## config.mk

```make
export PLATFORM = ihp-sg13g2
export DESIGN_NAME = control_sequencer_flat
export DESIGN_NICKNAME = d
export VERILOG_FILES = /design/src/rtl/control_sequencer_pkg.sv /design/src/rtl/control_sequencer_if.sv /design/src/rtl/control_sequencer_decode.sv /design/src/rtl/control_sequencer.sv /design/src/flat_wrapper.sv
export SDC_FILE = /design/constraint.sdc
export NUM_CORES = 1
export LEC_CHECK = 0
export ABC_AREA = 1
export BUFFER_PORTS_ARGS = -buffer_cell sg13g2_buf_4
export CORE_ASPECT_RATIO = 1.4
export CORE_MARGIN = 17
export CORE_UTILIZATION = 50
export DETAILED_ROUTE_END_ITERATION = 8
export PLACE_DENSITY = 0.78
export SYNTH_ARGS = -nofsm -noshare
export SYNTH_HDL_FRONTEND = slang
export SYNTH_SLANG_ARGS = --single-unit
```

## constraint.sdc

```tcl
create_clock -name CLK -period 1.8 [get_ports CLK]
set_input_delay 0.36 -clock CLK [delete_from_list [all_inputs] [get_ports CLK]]
set_output_delay 0.36 -clock CLK [all_outputs]
set_load 0.02 [all_outputs]
```

## src/rtl/control_sequencer_pkg.sv

```systemverilog
`default_nettype none
// ============================================================================
// Module   : ctrl_pkg
// Purpose  : Shared types and constants for the control sequencer: FSM state
//            encoding, opcodes, datapath function-select codes and the bit
//            layout of the 16-bit datapath control word.
// Revision : 1.0 - initial release
// ============================================================================
package ctrl_pkg;

    typedef enum logic [2:0] {
        ST_FETCH  = 3'd0,
        ST_DECODE = 3'd1,
        ST_EXEC   = 3'd2,
        ST_MEM    = 3'd3,
        ST_HALT   = 3'd4
    } state_t;

    // Opcodes (IR[15:12]); 0xE and 0xF are illegal and behave as NOP
    localparam logic [3:0] OP_NOP  = 4'h0;
    localparam logic [3:0] OP_ADD  = 4'h1;
    localparam logic [3:0] OP_SUB  = 4'h2;
    localparam logic [3:0] OP_AND  = 4'h3;
    localparam logic [3:0] OP_OR   = 4'h4;
    localparam logic [3:0] OP_XOR  = 4'h5;
    localparam logic [3:0] OP_MOV  = 4'h6;
    localparam logic [3:0] OP_LDI  = 4'h7;
    localparam logic [3:0] OP_LD   = 4'h8;
    localparam logic [3:0] OP_ST   = 4'h9;
    localparam logic [3:0] OP_BRZ  = 4'hA;
    localparam logic [3:0] OP_BRN  = 4'hB;
    localparam logic [3:0] OP_JMP  = 4'hC;
    localparam logic [3:0] OP_HALT = 4'hD;

    // Datapath function-select codes
    localparam logic [3:0] FS_A   = 4'b0000;
    localparam logic [3:0] FS_ADD = 4'b0010;
    localparam logic [3:0] FS_SUB = 4'b0101;
    localparam logic [3:0] FS_AND = 4'b1000;
    localparam logic [3:0] FS_OR  = 4'b1001;
    localparam logic [3:0] FS_XOR = 4'b1010;
    localparam logic [3:0] FS_B   = 4'b1100;

    // Control word field positions: {DA,AA,BA,MB,FS,MD,RW}
    localparam int DA_LSB = 13;
    localparam int AA_LSB = 10;
    localparam int BA_LSB = 7;
    localparam int MB_BIT = 6;
    localparam int FS_LSB = 2;
    localparam int MD_BIT = 1;
    localparam int RW_BIT = 0;

    function automatic logic [15:0] make_ctrwrd(
        input logic [2:0] da,
        input logic [2:0] aa,
        input logic [2:0] ba,
        input logic       mb,
        input logic [3:0] fs,
        input logic       md,
        input logic       rw
    );
        logic [15:0] w_word;
        w_word                  = '0;
        w_word[DA_LSB +: 3]     = da;
        w_word[AA_LSB +: 3]     = aa;
        w_word[BA_LSB +: 3]     = ba;
        w_word[MB_BIT]          = mb;
        w_word[FS_LSB +: 4]     = fs;
        w_word[MD_BIT]          = md;
        w_word[RW_BIT]          = rw;
        return w_word;
    endfunction

endpackage
`default_nettype wire

```

## src/rtl/control_sequencer_if.sv

```systemverilog
`default_nettype none
// ============================================================================
// Module   : control_sequencer_if
// Purpose  : Instruction-fetch and data-memory req/ack handshakes between the
//            sequencer (master) and the memory system (slave).
// Ports    : imem_req/imem_addr/imem_data/imem_ack - instruction fetch
//            dmem_req/dmem_we/dmem_ack               - data access
// Revision : 1.0 - initial release
// ============================================================================
interface control_sequencer_if #(
    parameter int PC_W = 8
);
    logic            imem_req;
    logic [PC_W-1:0] imem_addr;
    logic [15:0]     imem_data;
    logic            imem_ack;
    logic            dmem_req;
    logic            dmem_we;
    logic            dmem_ack;

    modport master (
        output imem_req, imem_addr, dmem_req, dmem_we,
        input  imem_data, imem_ack, dmem_ack
    );

    modport slave (
        input  imem_req, imem_addr, dmem_req, dmem_we,
        output imem_data, imem_ack, dmem_ack
    );
endinterface
`default_nettype wire

```

## src/rtl/control_sequencer_decode.sv

```systemverilog
`default_nettype none
// ============================================================================
// Module   : ctrl_decode
// Purpose  : Combinational decode of IR + FSM state (+ data ack) into the
//            datapath control word and the sequencing hints used by the FSM.
// Ports    : state, ir, dmem_ack, n, z   - inputs
//            ctrwrd                      - datapath control word
//            branch_taken                - EXEC-only: load PC with PC+offset
//            is_mem/is_store/is_halt     - opcode class of IR
// Revision : 1.0 - initial release
// ============================================================================
module ctrl_decode
    import ctrl_pkg::*;
(
    input  state_t      state,
    input  logic [15:0] ir,
    input  logic        dmem_ack,
    input  logic        n,
    input  logic        z,
    output logic [15:0] ctrwrd,
    output logic        branch_taken,
    output logic        is_mem,
    output logic        is_store,
    output logic        is_halt
);
    logic [3:0] w_op;
    logic [2:0] w_dr;
    logic [2:0] w_sa;
    logic [2:0] w_sb;
    logic       w_ld_commit;

    assign w_op     = ir[15:12];
    assign w_dr     = ir[11:9];
    assign w_sa     = ir[8:6];
    assign w_sb     = ir[5:3];

    assign is_mem   = (w_op == OP_LD) || (w_op == OP_ST);
    assign is_store = (w_op == OP_ST);
    assign is_halt  = (w_op == OP_HALT);

    // A load writes memory data back into DR only on the cycle the ack arrives
    assign w_ld_commit = (w_op == OP_LD) && dmem_ack;

    always_comb begin
        ctrwrd       = '0;
        branch_taken = 1'b0;
        case (state)
            ST_EXEC: begin
                case (w_op)
                    OP_NOP: ;
                    OP_ADD: ctrwrd = make_ctrwrd(w_dr, w_sa, w_sb, 1'b0, FS_ADD, 1'b0, 1'b1);
                    OP_SUB: ctrwrd = make_ctrwrd(w_dr, w_sa, w_sb, 1'b0, FS_SUB, 1'b0, 1'b1);
                    OP_AND: ctrwrd = make_ctrwrd(w_dr, w_sa, w_sb, 1'b0, FS_AND, 1'b0, 1'b1);
                    OP_OR:  ctrwrd = make_ctrwrd(w_dr, w_sa, w_sb, 1'b0, FS_OR,  1'b0, 1'b1);
                    OP_XOR: ctrwrd = make_ctrwrd(w_dr, w_sa, w_sb, 1'b0, FS_XOR, 1'b0, 1'b1);
                    OP_MOV: ctrwrd = make_ctrwrd(w_dr, w_sa, w_sb, 1'b0, FS_A,   1'b0, 1'b1);
                    OP_LDI: ctrwrd = make_ctrwrd(w_dr, 3'd0, 3'd0, 1'b1, FS_B,   1'b0, 1'b1);
                    OP_LD, OP_ST:
                            ctrwrd = make_ctrwrd(3'd0, w_sa, w_sb, 1'b0, FS_A,   1'b0, 1'b0);
                    // Route R[SA] through the ALU so the datapath flags reflect it
                    OP_BRZ: begin
                        ctrwrd       = make_ctrwrd(3'd0, w_sa, 3'd0, 1'b0, FS_A, 1'b0, 1'b0);
                        branch_taken = z;
                    end
                    OP_BRN: begin
                        ctrwrd       = make_ctrwrd(3'd0, w_sa, 3'd0, 1'b0, FS_A, 1'b0, 1'b0);
                        branch_taken = n;
                    end
                    OP_JMP: branch_taken = 1'b1;
                    default: ;
                endcase
            end
            ST_MEM: begin
                ctrwrd = make_ctrwrd(w_ld_commit ? w_dr : 3'd0, w_sa, w_sb, 1'b0, FS_A,
                                     w_ld_commit, w_ld_commit);
            end
            default: ;
        endcase
    end
endmodule
`default_nettype wire

```

## src/rtl/control_sequencer.sv

```systemverilog
`default_nettype none
// ============================================================================
// Module   : control_sequencer
// Purpose  : Multi-cycle FETCH/DECODE/EXEC/MEM sequencer producing the
//            datapath control word and constant, with req/ack instruction and
//            data-memory ports and a terminal HALT state.
// Ports    : CLK, RESET (async, active low)
//            bus     - imem/dmem handshakes (master side)
//            CTRWRD  - datapath control word, Cin - zero-extended IR[5:0]
//            V,C,N,Z - datapath status flags
//            halted  - sticky halt indicator, pc - current program counter
// Revision : 1.0 - initial release
// ============================================================================
module control_sequencer
    import ctrl_pkg::*;
#(
    parameter int PC_W         = 8,
    parameter int RESET_VECTOR = 0
) (
    input  logic                CLK,
    input  logic                RESET,
    control_sequencer_if.master bus,
    output logic [15:0]         CTRWRD,
    output logic [15:0]         Cin,
    input  logic                V,
    input  logic                C,
    input  logic                N,
    input  logic                Z,
    output logic                halted,
    output logic [PC_W-1:0]     pc
);
    state_t          r_state;
    logic [PC_W-1:0] r_pc;
    logic [15:0]     r_ir;
    logic            r_halted;
    logic            r_imem_req;
    logic            r_dmem_req;
    logic            r_dmem_we;

    logic            w_fetch_ack;
    logic [PC_W-1:0] w_offset;
    logic            w_branch_taken;
    logic            w_is_mem;
    logic            w_is_store;
    logic            w_is_halt;

    // V/C are reserved for future overflow/carry branches
    logic            w_unused_vc;
    assign w_unused_vc = V ^ C;

    // An ack only counts while our own request is up; stale acks are dropped
    assign w_fetch_ack = r_imem_req & bus.imem_ack;
    assign w_offset    = PC_W'($signed(r_ir[5:0]));

    ctrl_decode u_decode (
        .state        (r_state),
        .ir           (r_ir),
        .dmem_ack     (bus.dmem_ack),
        .n            (N),
        .z            (Z),
        .ctrwrd       (CTRWRD),
        .branch_taken (w_branch_taken),
        .is_mem       (w_is_mem),
        .is_store     (w_is_store),
        .is_halt      (w_is_halt)
    );

    assign Cin           = {10'b0, r_ir[5:0]};
    assign halted        = r_halted;
    assign pc            = r_pc;
    assign bus.imem_req  = r_imem_req;
    assign bus.imem_addr = r_pc;
    assign bus.dmem_req  = r_dmem_req;
    assign bus.dmem_we   = r_dmem_we;

    // Requests are registered and raised on the same edge that enters
    // FETCH/MEM, so a zero-wait ack completes FETCH in a single cycle.
    always_ff @(posedge CLK or negedge RESET) begin
        if (!RESET) begin
            r_state    <= ST_FETCH;
            r_pc       <= PC_W'(RESET_VECTOR);
            r_ir       <= '0;
            r_halted   <= 1'b0;
            r_imem_req <= 1'b0;
            r_dmem_req <= 1'b0;
            r_dmem_we  <= 1'b0;
        end else begin
            case (r_state)
                ST_FETCH: begin
                    r_imem_req <= 1'b1;
                    if (w_fetch_ack) begin
                        r_ir       <= bus.imem_data;
                        r_pc       <= r_pc + PC_W'(1);
                        r_imem_req <= 1'b0;
                        r_state    <= ST_DECODE;
                    end
                end
                ST_DECODE: r_state <= ST_EXEC;
                ST_EXEC: begin
                    if (w_branch_taken) begin
                        r_pc <= r_pc + w_offset;
                    end
                    if (w_is_mem) begin
                        r_dmem_req <= 1'b1;
                        r_dmem_we  <= w_is_store;
                        r_state    <= ST_MEM;
                    end else if (w_is_halt) begin
                        r_halted   <= 1'b1;
                        r_state    <= ST_HALT;
                    end else begin
                        r_imem_req <= 1'b1;
                        r_state    <= ST_FETCH;
                    end
                end
                ST_MEM: begin
                    if (bus.dmem_ack) begin
                        r_dmem_req <= 1'b0;
                        r_dmem_we  <= 1'b0;
                        r_imem_req <= 1'b1;
                        r_state    <= ST_FETCH;
                    end
                end
                ST_HALT: r_state <= ST_HALT;
                default: r_state <= ST_FETCH;
            endcase
        end
    end
endmodule
`default_nettype wire

```

## src/flat_wrapper.sv

```systemverilog
// flat-port wrapper written by rule: the top's interface ports become plain ports
module control_sequencer_flat import ctrl_pkg::*;
#(
    parameter int PC_W         = 8,
    parameter int RESET_VECTOR = 0
)
  (CLK, RESET, CTRWRD, Cin, V, C, N, Z, halted, pc, bus_imem_req, bus_imem_addr, bus_dmem_req, bus_dmem_we, bus_imem_data, bus_imem_ack, bus_dmem_ack);
  control_sequencer_if #(.PC_W(PC_W)) bus_i ();
  input  logic CLK;
  input  logic RESET;
  output logic [15:0] CTRWRD;
  output logic [15:0] Cin;
  input  logic V;
  input  logic C;
  input  logic N;
  input  logic Z;
  output logic halted;
  output logic [PC_W-1:0] pc;
  output wire logic [$bits(bus_i.imem_req)-1:0] bus_imem_req;
  output wire logic [$bits(bus_i.imem_addr)-1:0] bus_imem_addr;
  output wire logic [$bits(bus_i.dmem_req)-1:0] bus_dmem_req;
  output wire logic [$bits(bus_i.dmem_we)-1:0] bus_dmem_we;
  input wire logic [$bits(bus_i.imem_data)-1:0] bus_imem_data;
  input wire logic [$bits(bus_i.imem_ack)-1:0] bus_imem_ack;
  input wire logic [$bits(bus_i.dmem_ack)-1:0] bus_dmem_ack;
  assign bus_imem_req = bus_i.imem_req;
  assign bus_imem_addr = bus_i.imem_addr;
  assign bus_dmem_req = bus_i.dmem_req;
  assign bus_dmem_we = bus_i.dmem_we;
  assign bus_i.imem_data = bus_imem_data;
  assign bus_i.imem_ack = bus_imem_ack;
  assign bus_i.dmem_ack = bus_dmem_ack;
  control_sequencer #(.PC_W(PC_W), .RESET_VECTOR(RESET_VECTOR)) u_core (.CLK(CLK), .RESET(RESET), .bus(bus_i), .CTRWRD(CTRWRD), .Cin(Cin), .V(V), .C(C), .N(N), .Z(Z), .halted(halted), .pc(pc));
endmodule
```

## ihp-sg13g2_excerpts/config.mk

```make
# Some lines of ihp-sg13g2/config.mk
# The design's config.mk overrides what is set with ?=.
export DONT_USE_CELLS += \
sg13g2_lgcp_1 \
sg13g2_sighold \
sg13g2_slgcp_1 \
sg13g2_dfrbp_2
export MIN_ROUTING_LAYER    ?= Metal2
export MAX_ROUTING_LAYER    ?= Metal5
```

## ihp-sg13g2_excerpts/tech.lef

```lef
# Some lines of ihp-sg13g2/lef/sg13g2_tech.lef
LAYER Metal2
  TYPE ROUTING ;
  DIRECTION VERTICAL ;
  PITCH 0.48 ;
  WIDTH 0.20 ;
END Metal2
LAYER Metal3
  TYPE ROUTING ;
  DIRECTION HORIZONTAL ;
  PITCH 0.42 ;
  WIDTH 0.20 ;
END Metal3
LAYER Metal4
  TYPE ROUTING ;
  DIRECTION VERTICAL ;
  PITCH 0.48 ;
  WIDTH 0.20 ;
END Metal4
LAYER Metal5
  TYPE ROUTING ;
  DIRECTION HORIZONTAL ;
  PITCH 0.42 ;
  WIDTH 0.20 ;
END Metal5
# Some lines of ihp-sg13g2/lef/sg13g2_stdcell.lef
SITE CoreSite
  CLASS CORE ;
  SIZE 0.48 BY 3.78 ;
END CoreSite
```

## ihp-sg13g2_excerpts/setRC.tcl

```tcl
# Some lines of ihp-sg13g2/setRC.tcl
# Resistance in kohm and capacitance in pF, per um of wire. Final timing uses extracted values instead.
set_layer_rc -layer Metal2 -resistance 2.53519E-03 -capacitance 1.69121E-04
set_layer_rc -layer Metal3 -resistance 1.54329E-03 -capacitance 1.82832E-04
set_layer_rc -layer Metal4 -resistance 6.31424E-04 -capacitance 1.66454E-04
set_layer_rc -layer Metal5 -resistance 6.84051E-04 -capacitance 8.57431E-05
set_wire_rc -signal -resistance 2.07259E-03 -capacitance 1.73072E-04
set_wire_rc -clock -resistance 2.48603E-03 -capacitance 1.44812E-04
```

## ihp-sg13g2_excerpts/cells.lib

```liberty
/* An excerpt, not the whole library; the values are those that the flow read. Cells: for some kinds
   of gate, the type with the most instances after synthesis of the first run. Some cells of the
   worst setup path after synthesis of the first run are included. Some of that path's arcs have
   their delay table, with only the index points near the path's slews and loads. Where several
   tables fit an arc's edges, the slowest sets its delay; tables that set no delay on this path are
   left out. Everything else is left out. */
/* ihp-sg13g2/lib/sg13g2_stdcell_typ_1p20V_25C.lib */
library (sg13g2_stdcell_typ_1p20V_25C) {
  delay_model : table_lookup;
  capacitive_load_unit (1,pf);
  leakage_power_unit : "1pW";
  time_unit : "1ns";
  voltage_unit : "1V";
  nom_temperature : 25;
  nom_voltage : 1.2;
  operating_conditions (sg13g2_stdcell_typ_1p20V_25C) {
    process : 1;
    temperature : 25;
    voltage : 1.2;
  }
  lu_table_template (TIMING_DELAY_7x7ds1) {
    variable_1 : input_net_transition;
    variable_2 : total_output_net_capacitance;
  }
  cell (sg13g2_and2_1) {
    area : 9.072;
    pin (X) {
      direction : "output";
      function : "(A*B)";
      max_capacitance : 0.3;
      timing () {
        related_pin : "A";
        timing_sense : positive_unate;
        timing_type : combinational;
        cell_rise (TIMING_DELAY_7x7ds1) {
          index_1 ("0.174, 0.3294, 0.6408");
          index_2 ("0.001, 0.0234, 0.039");
          values ( \
            "0.119611, 0.190195, 0.234048", \
            "0.149466, 0.222967, 0.266575", \
            "0.189275, 0.270038, 0.31354" \
          );
        }
      }
    }
    pin (A) {
      direction : "input";
      capacitance : 0.00254256;
      rise_capacitance : 0.00254437;
      fall_capacitance : 0.00254074;
    }
    pin (B) {
      direction : "input";
      capacitance : 0.00253612;
      rise_capacitance : 0.0025895;
      fall_capacitance : 0.00248274;
    }
  }
  cell (sg13g2_buf_1) {
    area : 7.2576;
    cell_leakage_power : 110.317;
    pin (X) {
      direction : "output";
      function : "A";
      max_capacitance : 0.3;
    }
    pin (A) {
      direction : "input";
      capacitance : 0.00226339;
      rise_capacitance : 0.00229273;
      fall_capacitance : 0.00223405;
    }
  }
  cell (sg13g2_dfrbpq_1) {
    area : 48.9888;
    cell_leakage_power : 510.516;
    pin (Q) {
      direction : "output";
      function : "IQ";
      max_capacitance : 0.3;
      timing () {
        related_pin : "CLK";
        timing_sense : non_unate;
        timing_type : rising_edge;
        cell_fall (TIMING_DELAY_7x7ds1) {
          index_1 ("0.0186, 0.0966, 0.174");
          index_2 ("0.001, 0.0234");
          values ( \
            "0.154285, 0.209118", \
            "0.191894, 0.246853", \
            "0.217177, 0.272107" \
          );
        }
      }
    }
    pin (CLK) {
      direction : "input";
      capacitance : 0.00276968;
      rise_capacitance : 0.00296935;
      fall_capacitance : 0.00253673;
    }
    pin (D) {
      direction : "input";
      capacitance : 0.00141962;
      rise_capacitance : 0.00140953;
      fall_capacitance : 0.00142972;
    }
    pin (RESET_B) {
      direction : "input";
      capacitance : 0.00508666;
      rise_capacitance : 0.00509659;
      fall_capacitance : 0.00507838;
    }
    ff (IQ,IQN) {
      clear : "RESET_B'";
      clocked_on : "CLK";
      next_state : "D";
    }
  }
  cell (sg13g2_inv_1) {
    area : 5.4432;
    cell_leakage_power : 63.0032;
    pin (Y) {
      direction : "output";
      function : "!(A)";
      max_capacitance : 0.3;
      timing () {
        related_pin : "A";
        timing_sense : negative_unate;
        timing_type : combinational;
        cell_fall (TIMING_DELAY_7x7ds1) {
          index_1 ("0.0186, 0.0966, 0.174, 0.3294");
          index_2 ("0.001, 0.0234");
          values ( \
            "0.0198838, 0.0721482", \
            "0.0396842, 0.11785", \
            "0.0504068, 0.151895", \
            "0.0639681, 0.20284" \
          );
        }
      }
    }
    pin (A) {
      direction : "input";
      capacitance : 0.00286745;
      rise_capacitance : 0.0029192;
      fall_capacitance : 0.00281571;
    }
  }
  cell (sg13g2_nand2_1) {
    area : 7.2576;
    cell_leakage_power : 81.2456;
    pin (Y) {
      direction : "output";
      function : "!(A*B)";
      max_capacitance : 0.3;
    }
    pin (A) {
      direction : "input";
      capacitance : 0.00288593;
      rise_capacitance : 0.00292764;
      fall_capacitance : 0.00284422;
    }
    pin (B) {
      direction : "input";
      capacitance : 0.00297812;
      rise_capacitance : 0.00309603;
      fall_capacitance : 0.0028602;
    }
  }
  cell (sg13g2_nand2_2) {
    area : 10.8864;
    pin (Y) {
      direction : "output";
      function : "!(A*B)";
      max_capacitance : 0.6;
      timing () {
        related_pin : "A";
        timing_sense : negative_unate;
        timing_type : combinational;
        cell_fall (TIMING_DELAY_7x7ds1) {
          index_1 ("0.0186, 0.0966, 0.174");
          index_2 ("0.001, 0.0468");
          values ( \
            "0.027759, 0.128487", \
            "0.0486642, 0.169885", \
            "0.0604594, 0.205843" \
          );
        }
      }
    }
    pin (A) {
      direction : "input";
      capacitance : 0.00559162;
      rise_capacitance : 0.00568422;
      fall_capacitance : 0.00549903;
    }
    pin (B) {
      direction : "input";
      capacitance : 0.00571313;
      rise_capacitance : 0.00595231;
      fall_capacitance : 0.00547395;
    }
  }
  cell (sg13g2_nor2_1) {
    area : 7.2576;
    cell_leakage_power : 82.9235;
    pin (Y) {
      direction : "output";
      function : "!(A+B)";
      max_capacitance : 0.3;
      timing () {
        related_pin : "B";
        timing_sense : negative_unate;
        timing_type : combinational;
        cell_rise (TIMING_DELAY_7x7ds1) {
          index_1 ("0.0186, 0.0966");
          index_2 ("0.001, 0.0234");
          values ( \
            "0.0354437, 0.167884", \
            "0.0583183, 0.203188" \
          );
        }
      }
    }
    pin (A) {
      direction : "input";
      capacitance : 0.00304068;
      rise_capacitance : 0.00301218;
      fall_capacitance : 0.00306918;
    }
    pin (B) {
      direction : "input";
      capacitance : 0.00291906;
      rise_capacitance : 0.00299277;
      fall_capacitance : 0.00284534;
    }
  }
  cell (sg13g2_nor2b_1) {
    area : 9.072;
    pin (Y) {
      direction : "output";
      function : "!(A+!B_N)";
      max_capacitance : 0.3;
      timing () {
        related_pin : "A";
        timing_sense : negative_unate;
        timing_type : combinational;
        cell_rise (TIMING_DELAY_7x7ds1) {
          index_1 ("0.0186, 0.0966");
          index_2 ("0.001, 0.0234");
          values ( \
            "0.035322, 0.168088", \
            "0.0582541, 0.20336" \
          );
        }
      }
    }
    pin (A) {
      direction : "input";
      capacitance : 0.00292348;
      rise_capacitance : 0.00299738;
      fall_capacitance : 0.00284958;
    }
    pin (B_N) {
      direction : "input";
      capacitance : 0.00226593;
      rise_capacitance : 0.00229613;
      fall_capacitance : 0.00223574;
    }
  }
  cell (sg13g2_o21ai_1) {
    area : 9.072;
    pin (Y) {
      direction : "output";
      function : "!((A1+A2)*B1)";
      max_capacitance : 0.3;
      timing () {
        related_pin : "B1";
        timing_sense : negative_unate;
        timing_type : combinational;
        when : "(!A1 * A2)";
        cell_rise (TIMING_DELAY_7x7ds1) {
          index_1 ("0.0186, 0.0966");
          index_2 ("0.001, 0.0234, 0.039");
          values ( \
            "0.0262113, 0.103863, 0.156151", \
            "0.049992, 0.147256, 0.200681" \
          );
        }
      }
    }
    pin (A1) {
      direction : "input";
      capacitance : 0.00337155;
      rise_capacitance : 0.00346418;
      fall_capacitance : 0.00327892;
    }
    pin (A2) {
      direction : "input";
      capacitance : 0.0033406;
      rise_capacitance : 0.00352754;
      fall_capacitance : 0.00315366;
    }
    pin (B1) {
      direction : "input";
      capacitance : 0.00320963;
      rise_capacitance : 0.00329962;
      fall_capacitance : 0.00311964;
    }
  }
}
```

### The excerpt's cells in the synthesized netlist of the first run

Instances and area:

| cell type | number | area (um^2) |
|---|---|---|
| dfrbpq_1 | 31 | 1518.7 |
| nand2_1 | 30 | 217.7 |
| buf_1 | 28 | 203.2 |
| inv_1 | 23 | 125.2 |
| nor2_1 | 20 | 145.2 |
| o21ai_1 | 14 | 127.0 |
| nor2b_1 | 9 | 81.6 |
| nand2_2 | 5 | 54.4 |
| and2_1 | 3 | 27.2 |
| types not in the excerpt (14) | 65 | 711.2 |
| all cells | 228 | 3211.5 |

### Slew, load and delay along the worst setup path after synthesis of the first run

OpenSTA, ideal clock, no wires.

| launch | value |
|---|---|
| path type | register -> output |
| clock arrival at the launching flip-flop | 0.0000 ns |

Arc by arc:

| cell type | arc | edges | input transition (ns) | fanout | load capacitance (pF) | arc delay (ns) | output arrival (ns) |
|---|---|---|---|---|---|---|---|
| dfrbpq_1 | CLK to Q | rise to fall | 0.0000 | 4 | 0.0202 | 0.1923 | 0.1923 |
| inv_4 | A to Y | fall to rise | 0.0696 | 3 | 0.0121 | 0.0364 | 0.2288 |
| nand2_2 | A to Y | rise to fall | 0.0291 | 6 | 0.0202 | 0.0740 | 0.3027 |
| nor2_1 | B to Y | fall to rise | 0.0737 | 1 | 0.0029 | 0.0637 | 0.3664 |
| inv_1 | A to Y | rise to fall | 0.0537 | 3 | 0.0085 | 0.0503 | 0.4167 |
| nor2b_1 | A to Y | fall to rise | 0.0386 | 1 | 0.0029 | 0.0529 | 0.4696 |
| inv_1 | A to Y | rise to fall | 0.0470 | 3 | 0.0085 | 0.0477 | 0.5173 |
| nor3_1 | C to Y | fall to rise | 0.0373 | 2 | 0.0229 | 0.2586 | 0.7759 |
| inv_1 | A to Y | rise to fall | 0.3179 | 1 | 0.0031 | 0.0758 | 0.8518 |
| o21ai_1 | B1 to Y | fall to rise | 0.0603 | 4 | 0.0276 | 0.1414 | 0.9932 |
| and2_1 | A to X | rise to rise | 0.3047 | 1 | 0.0200 | 0.2067 | 1.1998 |

| at the end point | value |
|---|---|
| data arrival time | 1.1998 ns |
| required time | 1.4400 ns |
| slack | 0.2402 ns |

==> results of run 1 <==
[cells by family after synthesis]
group                     count (synthesis)
AOI/OAI and AO/OA                        33
DFF                                      31
other                                     1
and+or+nand+nor                          94
xor gates and xnor gates                  9
muxes                                     7
buffers and inverters                    53
[worst max-delay path, delay by kind of cell (launching register included)]
family / cells / cell delay (ns)
AOI/OAI and AO/OA: 1 / 0.08
and+or+nand+nor: 4 / 0.37
buffers and inverters: 5 / 0.38
DFF: 1 / 0.21
[power by group]
group,total [mW],switching (mW),internal [mW]
clock,0.344,0.160,0.184
sequential,1.56,0.176,1.38
combinational,1.52,0.811,0.704
total,3.42,1.15,2.27
[worst max-delay path by stage]
stage,start,endpoint,slack (ns)
floorplan,u_core.r_state[2],CTRWRD[13],0.24
global placement,u_core.r_state[2],CTRWRD[15],0.31
detailed placement,u_core.r_state[2],u_core.bus.imem_addr[7],0.25
CTS,u_core.r_state[2],CTRWRD[15],0.05
global route,u_core.r_state[2],CTRWRD[14],0.05
finish,u_core.r_state[0],CTRWRD[14],0.18
[placed cells by master, fill, tap and decap left out]
cell type,netlist,final
tielo,1,10
nor2_2,1,1
buf_1,28,13
nor2_1,20,20
and2_1,3,3
nand3_1,13,13
nand2b_1,4,4
nor3_1,8,7
a21oi_1,17,17
a22oi_1,1,1
mux2_1,7,7
o21ai_1,14,14
nor3_2,0,1
nor2b_1,9,9
a21o_1,1,1
buf_4,0,72
inv_4,1,1
nand4_1,1,1
xnor2_1,6,6
buf_2,1,1
dfrbpq_1,31,31
nand2_1,30,29
inv_1,23,24
nand2_2,5,6
xor2_1,3,3
[stage by stage]
step           hold slack [ns]  util, %
2_1_floorplan            0.287        -
3_3_place_gp             0.281     66.6
3_5_place_dp             0.279     66.6
4_1_cts                  0.289     68.8
5_1_grt                  0.277     69.4
6_report                 0.292     69.4
[cells in the mapped netlist (all sizes together)]
cell type  number
a21o            1
xor2            3
and2            3
nor3            8
nand2          35
nand3          13
nor2b           9
nand2b          4
nor2           21
xnor2           6
inv            24
nand4           1
tielo           1
mux2            7
a22oi           1
dfrbpq         31
buf            29
o21ai          14
a21oi          17
[registers in the layout, summed over array words and instances, names as in the netlist]
name	count
u_core.r_ir	16
u_core.bus.imem_addr	8
u_core.r_state	3
u_core.bus.dmem_req	1
u_core.bus.dmem_we	1
u_core.bus.imem_req	1
u_core.halted	1
[area by class of cell]
type | instances | area, µm² | area share [%]
sequential | 31 | 1520 | 35.9
tie | 10 | 72.6 | 1.72
inverter | 24 | 136 | 3.22
clock inverter | 1 | 5.44 | 0.129
timing repair buffer | 77 | 1020 | 24.1
clock buffer | 9 | 131 | 3.09
multi-input combinational | 143 | 1350 | 31.9
[routing by layer]
metal	track usage, %	part of all wire [%]	up-vias
Metal1	-	-	857
Metal2	20.8	56	681
Metal3	10.8	43	14
Metal4	0	0.68	0
Metal5	0	0	-
[what timing repair did]
action	CTS	global route
endpoints found under the setup margin	0	4
setup buffers	0	3
gates resized for setup	0	2
==> results.sh, run 1 <==
export IMPL_core_area_um2=6100
export IMPL_worst_slew_pin_slew_ns=0.305
export IMPL_worstPathRequired_ns=1.44
export IMPL_maxSlewHeadroom_pct=87.9
export IMPL_dieWidth_um=102
export IMPL_run_status="completed"
export IMPL_yosysTopAreaCell="dfrbpq_1"
export IMPL_finalNonFillerCells=295
export IMPL_fmax_mhz=619
export IMPL_yosys_area_share_simple_pct=24.1
export IMPL_leakagePower_nw=139
export IMPL_syn_area_per_cell_um2=14.1
export IMPL_path_cells="inv_1, nor2_1, inv_1, nor2b_1, inv_1, nor3_2, inv_1, o21ai_1, and2_1, buf_4"
export IMPL_finalCritPeriodShare_pct=89.7
export IMPL_yosysTopAreaCellShare_pct=47.3
export IMPL_finalHoldViolations=0
export IMPL_grt_max_degree=9
export IMPL_path_common_cell="inv_1"
export IMPL_rr_worst_depth=18
export IMPL_io_buffers=63
export IMPL_layout_drive_gt1_share_pct=27.8
export IMPL_syn_area_um2=3210
export IMPL_max_vdd_ir_drop_uv=5460
export IMPL_cts_sinks=31
export IMPL_pre_cts_ws_ns=0.249
export IMPL_yosysSeqAreaShare_pct=47.3
export IMPL_critPathArrivalTime_ns=1.26
export IMPL_fin_ws_ns=0.185
export IMPL_placed_cells=282
export IMPL_antennaDiodeCount=0
export IMPL_numCtsBuffers=9
export IMPL_drc_errors=0
export IMPL_critical_path_class="flop to output pin"
export IMPL_overflow=0
export IMPL_grt_usage_pct=7.48
export IMPL_synthTopCellsByArea="dfrbpq_1 47%, nand2_1 6.8%, buf_1 6.3%"
export IMPL_start_util_pct=52.7
export IMPL_vias=1552
export IMPL_antenna_left=0
export IMPL_report_final_slew_viol_count=0
export IMPL_metal2Wirelength_mm=3.71
export IMPL_startpoint_type="flop"
export IMPL_first_iter_violations=67
export IMPL_wl_mm=6.58
export IMPL_synth_comb_area_leader="simple AND/OR/NAND/NOR gates"
export IMPL_ys_ff_latch=31
export IMPL_drv_cap=0
export IMPL_r2r_end="u_core.bus.imem_addr[7]"
export IMPL_dieHeight_um=129
export IMPL_wl_metal4_um=45
export IMPL_gp_congestion=0.525
export IMPL_htreeDepth=3
export IMPL_area_growth_pct=31.7
export IMPL_placed_area_um2=4060
export IMPL_whs_endpoint="u_core.halted"
export IMPL_min_path_cells=1
export IMPL_grt_pass1_wl_mm=10.3
export IMPL_hp_start="u_core.halted"
export IMPL_regToRegSetupSlack_ns=0.25
export IMPL_clk_path_buf_depth=2
export IMPL_fillers=333
export IMPL_max_stage_delay_ns=0.21
export IMPL_ios=76
export IMPL_slowest_stage="dfrbpq_1"
export IMPL_hp_class="flop to flop"
export IMPL_fin_area_um2=4230
export IMPL_synth_distinct_cells=23
export IMPL_taps=0
export IMPL_drt_pass1_iter_count=4
export IMPL_setup_viol=0
export IMPL_clk_latency_ns=0.22
export IMPL_metal3_length_mm=2.82
export IMPL_synth_area_mux_share_pct=3.95
export IMPL_cts_hold_repair_buffers=0
export IMPL_setup_tns_ns=0
export IMPL_clock_skew_ns=0.00459
export IMPL_grt_pass1_vias=1603
export IMPL_dieArea_um2=13100
export IMPL_wl_per_cell_um=22.3
export IMPL_viasPerCell=5.26
export IMPL_power_mw=3.42
export IMPL_cts_tree="built"
export IMPL_synth_compound_area_share_pct=9.49
export IMPL_powerDensity_nw_per_um2=808
export IMPL_crit_fanout=5
export IMPL_rr_startpoint="u_core.r_state[2]"
export IMPL_dp_hpwl_mm=5.41
export IMPL_drv_fanout=0
export IMPL_post_route_min_period_ns=1.62
export IMPL_synth_cells=228
export IMPL_yosysWarnings=1
export IMPL_antenna_found_initial=0
export IMPL_cp_end_kind="output pin"
export IMPL_rsz0062_at_grt="false"
export IMPL_root_buffer="buf_4"
export IMPL_synth_xor_area_share_pct=4.07
export IMPL_clkTransAtPathRegs_ns=0.04
export IMPL_num_rows=24
export IMPL_fin_nets=320
(Power assumes the default switching activity.)
==> run 2: changes to the inputs <==
--- a/config.mk
+++ b/config.mk
@@ -9,9 +9,9 @@
 export BUFFER_PORTS_ARGS = -buffer_cell sg13g2_buf_4
 export CORE_ASPECT_RATIO = 1.4
 export CORE_MARGIN = 17
-export CORE_UTILIZATION = 50
+export CORE_UTILIZATION = 54
 export DETAILED_ROUTE_END_ITERATION = 8
-export PLACE_DENSITY = 0.78
+export PLACE_DENSITY = 0.84
 export SYNTH_ARGS = -nofsm -noshare
 export SYNTH_HDL_FRONTEND = slang
 export SYNTH_SLANG_ARGS = --single-unit
==> constraint.sdc (replaced) <==
create_clock -name CLK -period 2 [get_ports CLK]
set_input_delay 0.4 -clock CLK [delete_from_list [all_inputs] [get_ports CLK]]
set_output_delay 0.4 -clock CLK [all_outputs]
set_load 0.02 [all_outputs]
==> results.sh, run 2 (synthesized netlist as in run 1, its figures left out) <==
export IMPL_worst_slew_pin_slew_ns=0.308
export IMPL_antenna_left=0
export IMPL_wl_per_cell_um=21.8
export IMPL_fin_nets=317
export IMPL_r2r_end="u_core.bus.imem_addr[7]"
export IMPL_min_path_cells=1
export IMPL_rr_worst_depth=18
export IMPL_grt_pass1_wl_mm=9.95
export IMPL_rsz0062_at_grt="false"
export IMPL_gp_congestion=0.496
export IMPL_worstPathRequired_ns=1.60
export IMPL_combPwrFrac_pct=44.0
export IMPL_clock_skew_ns=0.00394
export IMPL_report_final_slew_viol_count=0
export IMPL_leakagePower_nw=115
export IMPL_clk_path_buf_depth=2
export IMPL_cts_sinks=31
export IMPL_drt_pass1_iter_count=4
export IMPL_hp_start="u_core.halted"
export IMPL_grt_pass1_vias=1562
export IMPL_finalHoldViolations=0
export IMPL_run_status="completed"
export IMPL_crit_fanout=6
export IMPL_critical_path_class="flop to output pin"
export IMPL_clkPwrFrac_pct=10.1
export IMPL_largest_register_ff_count=16
export IMPL_p_int_mw=2.04
export IMPL_drv_cap=0
export IMPL_htreeDepth=3
export IMPL_clk_latency_ns=0.22
export IMPL_ios=76
export IMPL_overflow=0
export IMPL_clkTransAtPathRegs_ns=0.04
export IMPL_cts_resized=0
export IMPL_max_vdd_ir_drop_uv=12700
export IMPL_rr_startpoint="u_core.r_state[2]"
export IMPL_drc_errors=0
export IMPL_wl_mm=6.37
export IMPL_critPathArrivalTime_ns=1.38
export IMPL_cp_end_kind="output pin"
export IMPL_startpoint_type="flop"
export IMPL_grt_usage_pct=7.50
export IMPL_final_common_cell="buf_4"
export IMPL_core_area_um2=5630
export IMPL_first_iter_violations=98
export IMPL_whs_endpoint="u_core.halted"
export IMPL_p_switching_mw=1.01
export IMPL_vias=1558
export IMPL_postCtsSetupRepairBufs=0
export IMPL_grt_max_degree=9
export IMPL_top_register="u_core.r_ir"
export IMPL_numCtsBuffers=9
export IMPL_power_mw=3.05
export IMPL_layout_drive_gt1_share_pct=27.1
export IMPL_maxSlewHeadroom_pct=87.7
export IMPL_drv_fanout=0
export IMPL_finalCritPeriodShare_pct=89.1
export IMPL_fmax_mhz=561
export IMPL_num_rows=23
export IMPL_powerDensity_nw_per_um2=727
export IMPL_sw_frac_of_total_pct=33.3
export IMPL_cts_hold_repair_buffers=0
export IMPL_root_buffer="buf_4"
export IMPL_dieHeight_um=125
export IMPL_setup_tns_ns=0
export IMPL_area_growth_pct=30.6
export IMPL_dieWidth_um=99.2
export IMPL_hp_class="flop to flop"
export IMPL_crit_path_start="u_core.r_state[2]"
export IMPL_setup_viol=0
export IMPL_post_route_min_period_ns=1.78
export IMPL_dp_hpwl_mm=5.30
export IMPL_start_util_pct=57.0
export IMPL_wl_metal4_um=206
export IMPL_cts_tree="built"
export IMPL_io_buffers=63
export IMPL_seqPwrFrac_pct=45.9
export IMPL_metal3_length_mm=2.56
export IMPL_antennaDiodeCount=0
export IMPL_taps=0
export IMPL_dieArea_um2=12400
export IMPL_antenna_found_initial=0
export IMPL_viasPerCell=5.34
export IMPL_final_cell_mix="72 x buf_4, 31 x dfrbpq_1, 30 x nand2_1"
export IMPL_metal2Wirelength_mm=3.60
export IMPL_regToRegSetupSlack_ns=0.31
## run 2: stage by stage
step                      instance area (µm²)  std cells  setup slack, ns  hold slack (ns)  utilization (%)
after detailed placement                 4060        282            0.334            0.277             72.0
after floorplan                          3280        237            0.395            0.287                -
after global placement                   4060        282            0.412            0.280             72.0
after global routing                     4190        292           0.0352            0.316             74.5
after CTS                                4190        292            0.206            0.299             74.5
final                                    4190        292            0.219            0.300             74.5
## run 2: critical path, cell delays in order (launching register included)
cell      delay [ns]
dfrbpq_1        0.22
inv_4           0.04
nand2_2         0.10
nor2_1          0.09
inv_1           0.07
nor2b_1         0.06
inv_1           0.05
nor3_1          0.13
inv_1           0.06
o21ai_1         0.10
and2_1          0.14
buf_4           0.10
## run 2: power by group through the flow
stage	sequential (mW)	combinational (mW)	clock [mW]
after CTS	1.41	1.36	0.313
after global placement	1.40	1.32	0
after global routing	1.43	1.47	0.339
after detailed placement	1.41	1.35	0
final	1.40	1.34	0.307
after floorplan	1.42	0.830	0
## run 2: routing by layer
layer | global-route usage, % | up-vias | part of all wire (%)
Metal1 | - | 854 | -
Metal2 | 20.0 | 665 | 56
Metal3 | 10.8 | 39 | 40
Metal4 | 0.114 | 0 | 3.2
Metal5 | 0 | - | 0
## run 2: worst max path at each step
stage,end
final,CTRWRD[14]
after global routing,CTRWRD[14]
after CTS,CTRWRD[15]
after detailed placement,u_core.bus.imem_addr[7]
after global placement,u_core.bus.imem_addr[7]
after floorplan,CTRWRD[13]
## run 2: area by class of cell
| cell class | instances | area, µm² |
|---|---|---|
| clock buffers | 9 | 131 |
| clock inverters | 1 | 5.44 |
| fillers | 289 | 1440 |
| inverters | 24 | 136 |
| multi-input cells | 143 | 1340 |
| flip-flops and latches | 31 | 1520 |
| tie cells | 10 | 72.6 |
| repair buffers | 74 | 994 |
==> run 3: changes to the inputs <==
--- a/config.mk
+++ b/config.mk
@@ -11,7 +11,7 @@
 export CORE_MARGIN = 17
 export CORE_UTILIZATION = 54
 export DETAILED_ROUTE_END_ITERATION = 8
-export PLACE_DENSITY = 0.84
+export PLACE_DENSITY = 0.83
 export SYNTH_ARGS = -nofsm -noshare
 export SYNTH_HDL_FRONTEND = slang
 export SYNTH_SLANG_ARGS = --single-unit
==> results.sh, run 3 (synthesized netlist as in run 1, its figures left out) <==
export IMPL_post_route_min_period_ns=1.77
export IMPL_drt_pass1_iter_count=4
export IMPL_worst_slew_pin_slew_ns=0.316
export IMPL_fmax_mhz=564
export IMPL_clk_latency_ns=0.22
export IMPL_finalCritPeriodShare_pct=88.7
export IMPL_cts_resized=0
export IMPL_drv_cap=0
export IMPL_drc_errors=0
export IMPL_grt_pass1_vias=1523
export IMPL_clk_path_buf_depth=2
export IMPL_powerDensity_nw_per_um2=728
export IMPL_fin_nets=316
export IMPL_grt_pass1_wl_mm=10.2
export IMPL_setup_tns_ns=0
export IMPL_area_growth_pct=30.6
export IMPL_wl_metal4_um=231
export IMPL_dp_hpwl_mm=5.40
export IMPL_cts_hold_repair_buffers=0
export IMPL_first_iter_violations=72
export IMPL_wl_mm=6.45
export IMPL_ios=76
export IMPL_metal2Wirelength_mm=3.76
export IMPL_path_cells="inv_4, nand2_2, nor2_2, nand2_1, o21ai_1, and2_1, buf_4"
export IMPL_viasPerCell=5.20
export IMPL_postCtsSetupRepairBufs=0
export IMPL_leakagePower_nw=119
export IMPL_num_rows=23
export IMPL_taps=0
export IMPL_dieHeight_um=125
export IMPL_finalNonFillerCells=291
export IMPL_grt_max_degree=9
export IMPL_startpoint_type="flop"
export IMPL_gp_congestion=0.528
export IMPL_worstPathRequired_ns=1.60
export IMPL_finalHoldViolations=0
export IMPL_wl_per_cell_um=22.2
export IMPL_setup_viol=0
export IMPL_worst_path_buf_inv=2
export IMPL_root_buffer="buf_4"
export IMPL_antenna_left=0
export IMPL_core_area_um2=5630
export IMPL_final_common_cell="buf_4"
export IMPL_placed_cells=281
export IMPL_start_util_pct=57.0
export IMPL_slowest_stage="o21ai_1"
export IMPL_critPathTopFamily="simple AND/OR/NAND/NOR gates"
export IMPL_max_vdd_ir_drop_uv=7330
export IMPL_vias=1514
export IMPL_report_final_slew_viol_count=0
export IMPL_overflow=0
export IMPL_layout_drive_gt1_share_pct=27.5
export IMPL_io_buffers=63
export IMPL_top_register="u_core.r_ir"
export IMPL_critPathArrivalTime_ns=1.37
export IMPL_drv_fanout=0
export IMPL_metal3_length_mm=2.46
export IMPL_clock_skew_ns=0.00587
export IMPL_largest_register_ff_count=16
export IMPL_crit_fanout=6
export IMPL_hp_class="flop to flop"
export IMPL_cp_end_kind="output pin"
export IMPL_rsz0062_at_grt="false"
export IMPL_final_cell_mix="72 x buf_4, 31 x dfrbpq_1, 30 x nand2_1"
export IMPL_clkTransAtPathRegs_ns=0.04
export IMPL_antennaDiodeCount=0
export IMPL_dieWidth_um=99.2
export IMPL_max_stage_delay_ns=0.25
export IMPL_maxSlewHeadroom_pct=87.4
export IMPL_cts_tree="built"
export IMPL_cts_sinks=31
export IMPL_run_status="completed"
export IMPL_dieArea_um2=12400
export IMPL_grt_usage_pct=7.70
export IMPL_critical_path_class="flop to output pin"
export IMPL_htreeDepth=3
export IMPL_antenna_found_initial=0
export IMPL_numCtsBuffers=9
[run 3: cell count changes in the layout (fill, tap and decap cells not counted)]
cell,change
buf_1,-1
nor3_1,-1
nor3_2,+1
[run 3: final cells by class]
class / instances / area [µm²]
sequential: 31 / 1520
multi-input combinational: 143 / 1340
clock inverter: 1 / 5.44
clock buffer: 9 / 131
inverter: 24 / 136
fill: 270 / 1440
timing repair buffer: 73 / 987
tie: 10 / 72.6
[run 3: worst paths after layout]
path	slack [ns]	end	from	cells after the start
hold reg to reg	0.29	u_core.halted	u_core.halted	1
setup reg to reg	0.31	u_core.bus.imem_addr[7]	u_core.r_state[2]	18
hold / removal	0.29	u_core.halted	u_core.halted	1
max in group asynchronous	1.14	u_core.bus.imem_addr[0]	RESET	3
setup / recovery	0.23	CTRWRD[13]	u_core.r_state[2]	7
min in group asynchronous	0.37	u_core.r_ir[9]	RESET	1
[run 3: through the flow]
stage                     util (%)  setup slack, ns  hold slack (ns)  total power, mW  instance area [µm²]
after floorplan                  -            0.395            0.287             2.25                 3280
after global placement        71.9            0.395            0.282             2.72                 4050
after detailed placement      71.9            0.307            0.287             2.76                 4050
after CTS                     74.3            0.168            0.297             3.08                 4190
after global routing          74.5           0.0368            0.309             3.26                 4190
final                         74.5            0.226            0.292             3.05                 4190
[run 3: report_power, final]
| part | total [mW] | internal (mW) | switching (mW) |
|---|---|---|---|
| combinational | 1.34 | 0.623 | 0.716 |
| sequential | 1.41 | 1.24 | 0.162 |
| clock | 0.310 | 0.166 | 0.144 |
[run 3: routing by layer]
layer	global-route usage, %	up-vias	share of wire [%]
Metal5	0	-	0
Metal3	10.4	31	38
Metal2	21.0	634	58
Metal1	-	849	-
Metal4	0.495	0	3.6
